`config.mk`:
```
export PLATFORM = ihp-sg13g2
export DESIGN_NAME = mux_rr_sel_stage
export DESIGN_NICKNAME = d
export VERILOG_FILES = /design/src/rtl/mux_rr_sel_stage.sv
export SDC_FILE = /design/constraint.sdc
export NUM_CORES = 1
export LEC_CHECK = 0
export ABC_AREA = 1
export BUFFER_PORTS_ARGS = -buffer_cell sg13g2_buf_1
export CORE_AREA = 25 25 88 91
export CTS_CLUSTER_DIAMETER = 120
export DETAILED_ROUTE_END_ITERATION = 6
export DIE_AREA = 0 0 113 116
export PLACE_DENSITY = 0.48
export SETUP_SLACK_MARGIN = 0.02
export SYNTH_ARGS = -nofsm -noshare
export SYNTH_HDL_FRONTEND = slang
export SYNTH_SLANG_ARGS = --single-unit
```
`constraint.sdc`:
```
create_clock -name clk -period 0.9 [get_ports clk]
set_clock_uncertainty 0.1 [all_clocks]
set_input_delay 0.045 -clock clk [delete_from_list [all_inputs] [get_ports clk]]
set_output_delay 0.045 -clock clk [all_outputs]
set_load 0.05 [all_outputs]
```
`src/rtl/mux_rr_sel_stage.sv`:
```
// Round-robin select stage: two valid/ready channels compete for one registered output slot.
// The winner's word and index (sel) are captured together so downstream sees a consistent pair.
module mux_rr_sel_stage #(
  parameter int WIDTH = 8
) (
  input  logic             clk,
  input  logic             rst,
  input  logic             i0_valid,
  input  logic [WIDTH-1:0] i0_data,
  output logic             i0_ready,
  input  logic             i1_valid,
  input  logic [WIDTH-1:0] i1_data,
  output logic             i1_ready,
  output logic             sel,
  output logic             out_valid,
  output logic [WIDTH-1:0] out_data,
  input  logic             out_ready
);

  typedef enum logic {
    PREF0 = 1'b0,
    PREF1 = 1'b1
  } ptr_t;

  ptr_t state;
  ptr_t state_next;
  logic load_en;
  logic grant_any;
  logic grant_idx;

  // The slot can take a new word when it is empty or being drained in the same cycle.
  assign load_en = !out_valid || out_ready;

  always_ff @(posedge clk or posedge rst) begin
    if (rst) begin
      state <= PREF0;
    end else begin
      state <= state_next;
    end
  end

  always_comb begin
    grant_any  = i0_valid || i1_valid;
    grant_idx  = 1'b0;
    state_next = state;
    if (i1_valid && (!i0_valid || state == PREF1)) begin
      grant_idx = 1'b1;
    end
    // The pointer only moves past a channel once that channel's word has actually transferred.
    if (load_en && grant_any) begin
      state_next = grant_idx ? PREF0 : PREF1;
    end
  end

  assign i0_ready = load_en && grant_any && !grant_idx && !rst;
  assign i1_ready = load_en && grant_any &&  grant_idx && !rst;

  always_ff @(posedge clk or posedge rst) begin
    if (rst) begin
      out_valid <= 1'b0;
      out_data  <= '0;
      sel       <= 1'b0;
    end else if (load_en) begin
      if (grant_any) begin
        out_valid <= 1'b1;
        out_data  <= grant_idx ? i1_data : i0_data;
        sel       <= grant_idx;
      end else begin
        out_valid <= 1'b0;
      end
    end
  end

endmodule
```
==> results of run 1 <==
layout by cell type, fill, tap and decap left out:
cell type and instances:
buf_8 6, o21ai_1 2, nand3_1 24, dfrbpq_2 1
inv_2 2, nor2_2 5, a21oi_2 1, buf_1 42
dfrbpq_1 10, buf_2 5, nand2_1 10, inv_1 4
dlygate4sd3_1 16, inv_4 2, nand2_2 3
power groups by stage:
stage	registers [uW]	clock network, uW	logic [uW]
3_3_place_gp	771	0	319
2_1_floorplan	881	0	99.5
3_5_place_dp	771	0	320
4_1_cts	761	182	381
5_1_grt	763	202	429
6_report	759	183	397
cell type report:
cell class	instances	share of cell area
inverter	7	0.0299
timing repair buffer	66	0.412
clock buffer	3	0.0154
clock inverter	1	0.00309
multi-input combinational	45	0.233
sequential	11	0.307
per-stage QoR:
step | area [um^2] | TNS, ns | power, uW | setup slack [ns]
3_3_place_gp | 1330 | 0 | 1090 | 0.0440
2_1_floorplan | 1020 | 0 | 981 | 0.0157
3_5_place_dp | 1330 | 0 | 1090 | 0.0180
6_report | 1760 | -0.0911 | 1340 | -0.0469
4_1_cts | 1710 | -0.103 | 1320 | -0.0585
5_1_grt | 1760 | -0.630 | 1390 | -0.117
state kept, by name (all words and copies together), names as in the netlist:
name       flops
out_data       8
out_valid      1
sel            1
state          1
path summary, 6_finish.rpt:
path                                        start                      end  slack, ns  depth (start not counted)
worst min-delay path                     i1_valid    out_valid$_DFFE_PP0P_      0.007                          3
min in group asynchronous                     rst    out_valid$_DFFE_PP0P_       0.19                          3
worst max register to register  state$_DFFE_PP0P_  out_data[1]$_DFFE_PP0P_          0                          6
worst max-delay path            state$_DFFE_PP0P_                 i1_ready      -0.05                          6
max in group asynchronous                     rst  out_data[6]$_DFFE_PP0P_       0.46                          3
worst min register to register    sel$_DFFE_PP0P_          sel$_DFFE_PP0P_       0.21                          2
cell families after synthesis:
kind of cell	synth area share
compound gates	0.0321
flops	0.530
buf+inv	0.0696
simple gates	0.368
metal layers:
| metal | up-vias | track usage | wire [um] |
|---|---|---|---|
| Metal5 | - | 0 | 0 |
| Metal4 | 0 | 0 | 60 |
| Metal3 | 12 | 0.0532 | 1410 |
| Metal2 | 291 | 0.0872 | 1680 |
| Metal1 | 362 | - | - |
timing repair:
action | in CTS | in global routing
resized for setup | 3 | 6
hold buffers | 16 | 0
setup endpoints to repair | 7 | 11
setup buffers | 11 | 4
pin swaps | 5 | 4
hold endpoints to repair | 8 | 0
worst max-delay path, stage by stage, from the launching register on:
cell	delay, ns
dfrbpq_1	0.20
inv_2	0.04
a21oi_2	0.08
buf_8	0.09
nand2_2	0.05
nor2_2	0.07
buf_8	0.10
==> run metrics, run 1 <==
Initial Util=0.253; crit-path max FO=3; Total GRT Usage=0.0343; Die ar.=13100 um^2; synthesized cell area=1020 um^2; Fmax achieved=1.06 GHz; Yosys top cell area share=0.530; total number of vias=665; final setup margin=-0.0469 ns; n_diodes=0; Sequential Area=541 um^2; Routed WL=3150 um; IO Port Bufs=32; Max Root-Sink Buffers=2; ratio of cells with drive above 1 in the final layout=0.188; global-route wire length before repair=4750 um; GPL Wtd Cong=0.524; Post-synth top cells=nand3_1 (24), dfrbpq_1 (11), nand2_1 (10); nets=155; number of global-route vias before repair=720; Slew Limit Headroom=0.904; WL per Instance=23.6 um; most common cell in the netlist=nand3_1; row cnt=17; Yosys warnings=1; final worst-path cycle share=1.05; max-fanout violation count=0; Critical Path AT=0.80 ns; syn avg cell area=15.9 um^2; P_sw=372 uW; Hold Vio Cnt, Final=0; Gate Count Post-Synth=64; clk root buf=buf_2; DPL Wire Length=2350 um; Yosys cell types=12; Max VDD drop=4.49 mV; Worst Path Required=0.75 ns; GRT overflow=0; sequential power share=0.567; multi-input logic area=410 um^2; Vias/cell=5.00; First DRT Iteration DRCs=46; area grow syn2layout=73.4%; initial antenna violation count=0; ANT nets after route=0; area leader, netlist=dfrbpq_1; synth top area cells=dfrbpq_1 (53%), nand3_1 (21%), nand2_1 (7.1%), nor2_2 (4.3%), nand2_2 (3.2%); internal power=966 uW; Final Util=0.439; largest net degree at the start of global routing=9; clock slew at reported path FFs=0.07 ns; Slew Viols, Final=0; slew at the pin closest to its max-slew limit=0.240 ns; PD cells=760 nW/um^2; switch share=0.278; n_taps=0; CTS Sinks=11; RSZ-0062 raised after global routing=yes; Die W=113 um; critical path class=reg -> out; Initial DRT Pass Iterations=4; Hold Crit Class=in -> reg; fill count=259; # H-tree levels=1; # placed instances=102; run status=finished with violations; final setup fails=2; Leak=0.153 uW; Inserted Clock Buffers=3; power share of the clock group=0.137; Syn Nets=85; Hold Slack=0.00651 ns; failing checks=setup timing; total core area=4010 um^2; fin cells=133; Setup crit end kind=output port; DIE HEIGHT=116 um; Logic pwr share=0.296; dominant synthesized flop cell=dfrbpq_1; IO Pins=33; DRC violations left=0; Startpoint Class=flip-flop; Skew-Pair Late Insertion Delay=0.17 ns; max_cap viols=0; sequential share of the synthesized area=0.530; Synth Register Bits=11; CTS tree=done; min Tclk post-route=0.947 ns
Note: power is estimated with default switching activity, not from simulation.
==> run 2: changes to the inputs <==
--- a/config.mk
+++ b/config.mk
@@ -12,6 +12,7 @@
 export DETAILED_ROUTE_END_ITERATION = 6
 export DIE_AREA = 0 0 113 116
 export PLACE_DENSITY = 0.48
+export REMOVE_ABC_BUFFERS = 1
 export SETUP_SLACK_MARGIN = 0.02
 export SYNTH_ARGS = -nofsm -noshare
 export SYNTH_HDL_FRONTEND = slang
==> run 2 against run 1 <==
  * Final cell count shrank 3.0%
  * Sequential power about the same
  * Combinational power shrank 5%
  * The run still ends with setup timing unresolved
  * First-iteration DRC count grew 13%
  * Largest power group unchanged
==> run metrics, run 2 (synthesis results as in run 1) <==
final setup margin=-0.0529 ns; Critical Path AT=0.81 ns; Vias/cell=4.81; FF-to-FF Start=out_valid$_DFFE_PP0P_; IO Pins=33; DRC violations left=0; max-fanout violation count=0; slew at the pin closest to its max-slew limit=0.232 ns; GPL Wtd Cong=0.491; Initial Util=0.253; ratio of cells with drive above 1 in the final layout=0.194; Slew Limit Headroom=0.908; CP Launch Point=out_valid$_DFFE_PP0P_; Inserted Clock Buffers=3; final worst-path cycle share=1.06; area grow syn2layout=69.1%; WL Metal2=1780 um; First DRT Iteration DRCs=52; Pwr Total=1320 uW; uppermost routed layer=Metal4; total number of vias=621; critical path, cell by cell=inv_4 -> nor2_2 -> nor2_2 -> buf_2 -> nand2_2 -> nor2_2 -> buf_8; # placed instances=101; Max VDD drop=3.34 mV; ANT nets after route=0; final setup fails=1; Startpoint Class=flip-flop; Critical Path Most Common Cell=nor2_2; run status=finished with violations; largest reg by FF count=out_data; Setup crit end kind=output port; largest net degree at the start of global routing=9; row cnt=17; PD cells=767 nW/um^2; critical path class=reg -> out; Fmax achieved=1.05 GHz; IO Port Bufs=32; Die ar.=13100 um^2; failing checks=setup timing; worst path bufs/invs=3; n_diodes=0; total core area=4010 um^2; Worst Path Required=0.75 ns; most common cell after layout, fill and taps aside=buf_1; global-route wire length before repair=4610 um; Slew Viols, Final=0; RSZ-0062 raised after global routing=yes; fin cells=129; max_cap viols=0; initial antenna violation count=0; max reg flops=8; cell family with most CP delay=buffers and inverters; CTS Sinks=11; GRT overflow=0; Routed WL=3140 um; slowest CP cell=dfrbpq_2; Metal3 Wirelength=1170 um; most frequent cells in the layout=buf_1 (38), nand3_1 (24), dlygate4sd3_1 (16); WL per Instance=24.3 um; # H-tree levels=1; Initial DRT Pass Iterations=4; Setup TNS=-0.0529 ns; Max Root-Sink Buffers=2; max incr delay on CP=0.21 ns; DIE HEIGHT=116 um; Die W=113 um; Skew-Pair Late Insertion Delay=0.17 ns; Hold Path Origin=i1_valid; Hold Crit Class=in -> reg; Leak=0.153 uW; min Tclk post-route=0.953 ns; Hold Vio Cnt, Final=0; clock slew at reported path FFs=0.07 ns; crit-path max FO=2; CTS tree=done; nets=151; DR WL Metal4=186 um; Final Util=0.429; DPL Wire Length=2370 um; Total GRT Usage=0.0345; clk root buf=buf_2; number of global-route vias before repair=699; n_taps=0
[run 2: per-stage QoR]
stage	hold WS [ns]	setup WS [ns]	area (um^2)
floorplan	0.0560	-0.0822	992
global placement	0.136	0.0523	1320
detailed placement	0.145	0.0457	1320
CTS	0.0106	-0.0669	1680
global route	0.0123	-0.121	1720
finish	0.0150	-0.0529	1720
[run 2: cell type report]
| cell class | count | area (um^2) |
|---|---|---|
| Fill cell | 267 | 2290 |
| Timing Repair Buffer | 62 | 682 |
| Sequential cell | 11 | 541 |
| Multi-Input combinational cell | 45 | 410 |
| Inverter | 7 | 52.6 |
| Clock buffer | 3 | 27.2 |
| Clock inverter | 1 | 5.44 |
[run 2: path summary, 6_finish.rpt]
check | end | slack [ns] | depth (start not counted)
setup / recovery | i0_ready | -0.05 | 7
hold reg to reg | sel$_DFFE_PP0P_ | 0.21 | 2
min in group asynchronous | out_valid$_DFFE_PP0P_ | 0.12 | 2
setup reg to reg | out_data[0]$_DFFE_PP0P_ | 0.01 | 7
hold / removal | out_valid$_DFFE_PP0P_ | 0.02 | 3
max in group asynchronous | out_data[0]$_DFFE_PP0P_ | 0.45 | 3
[run 2: repair_timing]
item | CTS | global route
hold endpoints to repair | 8 | 0
hold buffers | 16 | 0
setup endpoints to repair | 4 | 11
pin swaps | 2 | 2
resized for setup | 5 | 2
setup buffers | 4 | 4
[run 2: worst reg2reg max path, delay by kind of cell, from the launching register on]
family	cells	stage delay [ns]
buffers and inverters	3	0.24
AND/OR/NAND/NOR	4	0.21
flip-flops	1	0.21
[run 2: power by group]
part | internal, uW | total [uW] | switching [uW]
Sequential | 739 | 762 | 22.4
Combinational | 147 | 379 | 232
Clock | 70.1 | 176 | 106
[run 2: per-layer routing]
metal | vias up | global-route usage
Metal1 | 352 | -
Metal2 | 257 | 0.0865
Metal3 | 12 | 0.0482
Metal4 | 0 | 0.00809
Metal5 | - | 0
==> run 3: changes to the inputs <==
--- a/config.mk
+++ b/config.mk
@@ -7,11 +7,12 @@
 export LEC_CHECK = 0
 export ABC_AREA = 1
 export BUFFER_PORTS_ARGS = -buffer_cell sg13g2_buf_1
-export CORE_AREA = 25 25 88 91
+export CORE_MARGIN = 25
+export CORE_UTILIZATION = 25
 export CTS_CLUSTER_DIAMETER = 120
 export DETAILED_ROUTE_END_ITERATION = 6
-export DIE_AREA = 0 0 113 116
-export PLACE_DENSITY = 0.48
+export HOLD_SLACK_MARGIN = 0.05
+export PLACE_DENSITY = 0.46
 export REMOVE_ABC_BUFFERS = 1
 export SETUP_SLACK_MARGIN = 0.02
 export SYNTH_ARGS = -nofsm -noshare
==> constraint.sdc (replaced) <==
create_clock -name clk -period 1.2 [get_ports clk]
set_clock_uncertainty 0.1 [all_clocks]
set_input_delay 0.06 -clock clk [delete_from_list [all_inputs] [get_ports clk]]
set_output_delay 0.06 -clock clk [all_outputs]
set_load 0.05 [all_outputs]
==> run 3 against run 2 <==
  * The run now ends clean
  * Setup slack gained 0.18 ns
  * First-iteration DRC count shrank 35%
  * Sequential share of layout area is 2.7 points higher
  * Count of clock-buffer cells in the layout unchanged
  * Via count increased by 0.64%
  * Final area decreased by 8.2%
  * Critical path depth decreased by 1
  * Non-clock buffer count fell by 8
  * Critical path type unchanged
  * Largest cell class unchanged
==> run metrics, run 3 (synthesis results as in run 1) <==
run status=finished, final reports clean; initial antenna violation count=0; global-route wire length before repair=4600 um; fin cells=121; IO Pins=33; DRC violations left=0; Slew Viols, Final=0; PD cells=610 nW/um^2; Vias/cell=5.17; First DRT Iteration DRCs=34; RSZ-0062 raised after global routing=no; Die ar.=12900 um^2; Metal3 Wirelength=1460 um; reg2reg setup slack=0.24 ns; final worst-path cycle share=0.898; Routed WL=3050 um; cell family with most CP delay=simple AND/OR/NAND/NOR gates; max reg flops=8; Fmax achieved=0.928 GHz; Worst Hold Path EP=state$_DFFE_PP0P_; Hold Path Origin=i1_valid; Critical Path Most Common Cell=nor2_2; Startpoint Class=flip-flop; critical path, cell by cell=inv_4 -> nor2_2 -> nor2_2 -> nand2_2 -> nor2_2 -> buf_2; Initial Util=0.267; CTS tree=done; Setup crit end kind=output port; Reg-to-Reg End=out_data[5]$_DFFE_PP0P_; Hold Vio Cnt, Final=0; fill count=259; Slew Limit Headroom=0.909; DR WL Metal4=4 um; Max Root-Sink Buffers=2; WL Metal2=1580 um; DPL Wire Length=2360 um; Die W=114 um; Leak=0.146 uW; critical path class=reg -> out; row cnt=16; Crit. path cell count=6; total number of vias=625; Max VDD drop=2.76 mV; max-fanout violation count=0; largest reg by FF count=out_data; WL per Instance=25.2 um; most frequent cells in the layout=buf_1 (34), nand3_1 (24), dlygate4sd3_1 (17); Initial DRT Pass Iterations=2; GPL Wtd Cong=0.548; Skew-Pair Late Insertion Delay=0.17 ns; slew at the pin closest to its max-slew limit=0.228 ns; Final Util=0.415; Hold Crit Class=in -> reg; crit-path max FO=8; # H-tree levels=1; final setup fails=0; max incr delay on CP=0.22 ns; pre-CTS WS=0.261 ns; n_diodes=0; Worst Path Required=1.04 ns; area grow syn2layout=55.2%; max_cap viols=0; # placed instances=100; Critical Path AT=0.92 ns; ratio of cells with drive above 1 in the final layout=0.140; CTS Sinks=11; worst hold stages=4; FF-to-FF Start=out_valid$_DFFE_PP0P_; most common cell after layout, fill and taps aside=buf_1; Total GRT Usage=0.0340; ANT nets after route=0; nets=143; GRT overflow=0; IO Port Bufs=32; final setup margin=0.122 ns; largest net degree at the start of global routing=9; n_taps=0; r2r worst-path depth=6; slowest CP cell=dfrbpq_1; Setup TNS=0 ns; worst path bufs/invs=2; DIE HEIGHT=114 um; total core area=3800 um^2; number of global-route vias before repair=710; clk root buf=buf_2; min Tclk post-route=1.08 ns; Inserted Clock Buffers=3; clock slew at reported path FFs=0.07 ns
==> run 3: cell types whose count changed in the layout (fill, tap and decap cells not counted), sizes merged <==
cell         before  now
dlygate4sd3      16   17
buf              49   40
==> run 3: worst max path at each step <==
| stage | from | endpoint | slack (ns) |
|---|---|---|---|
| 4_1_cts | out_valid$_DFFE_PP0P_ | i0_ready | 0.05 |
| 2_1_floorplan | out_valid$_DFFE_PP0P_ | i1_ready | 0.20 |
| 5_1_grt | out_valid$_DFFE_PP0P_ | i0_ready | 0.03 |
| 6_report | out_valid$_DFFE_PP0P_ | i0_ready | 0.12 |
| 3_3_place_gp | out_valid$_DFFE_PP0P_ | i0_ready | 0.29 |
| 3_5_place_dp | out_valid$_DFFE_PP0P_ | i0_ready | 0.26 |
==> run 3: layout make-up <==
| class | instances | area [um^2] | share of cell area |
|---|---|---|---|
| Clock buffer | 3 | 27.2 | 0.0173 |
| Clock inverter | 1 | 5.44 | 0.00345 |
| Inverter | 7 | 47.2 | 0.0299 |
| Multi-Input combinational cell | 45 | 406 | 0.258 |
| Sequential cell | 11 | 539 | 0.342 |
| Timing Repair Buffer | 54 | 552 | 0.350 |
==> run 3: routing by layer <==
layer	vias up	GRT usage	share of wire
Metal5	-	0	0
Metal4	0	0	0.0013
Metal3	2	0.0571	0.48
Metal2	287	0.0815	0.52
Metal1	336	-	-
==> run 3: worst register-to-register path, stage delays in order, from the launching register on <==
cell	delay (ns)
dfrbpq_1	0.22
inv_4	0.03
nor2_2	0.03
nor2_2	0.16
buf_1	0.16
nand3_1	0.08
nand3_1	0.05
==> run 3: where the power goes <==
part | switching [uW] | internal (uW)
clock network | 82.9 | 52.7
logic | 169 | 87.3
registers | 16.3 | 553
total | 268 | 693
==> run 3: what timing repair did <==
action | CTS | global route
hold buffers | 17 | 0
setup buffers | 0 | 0
setup endpoints to repair | 0 | 2
resized for setup | 0 | 2
endpoints found under the hold margin | 9 | 0
==> run 3: through the flow <==
stage	hold WS (ns)	power (uW)	area, um^2
floorplan	0.0710	729	992
global placement	0.153	803	1260
detailed placement	0.156	804	1260
CTS	0.0681	969	1570
global route	0.113	1010	1580
finish	0.0779	962	1580
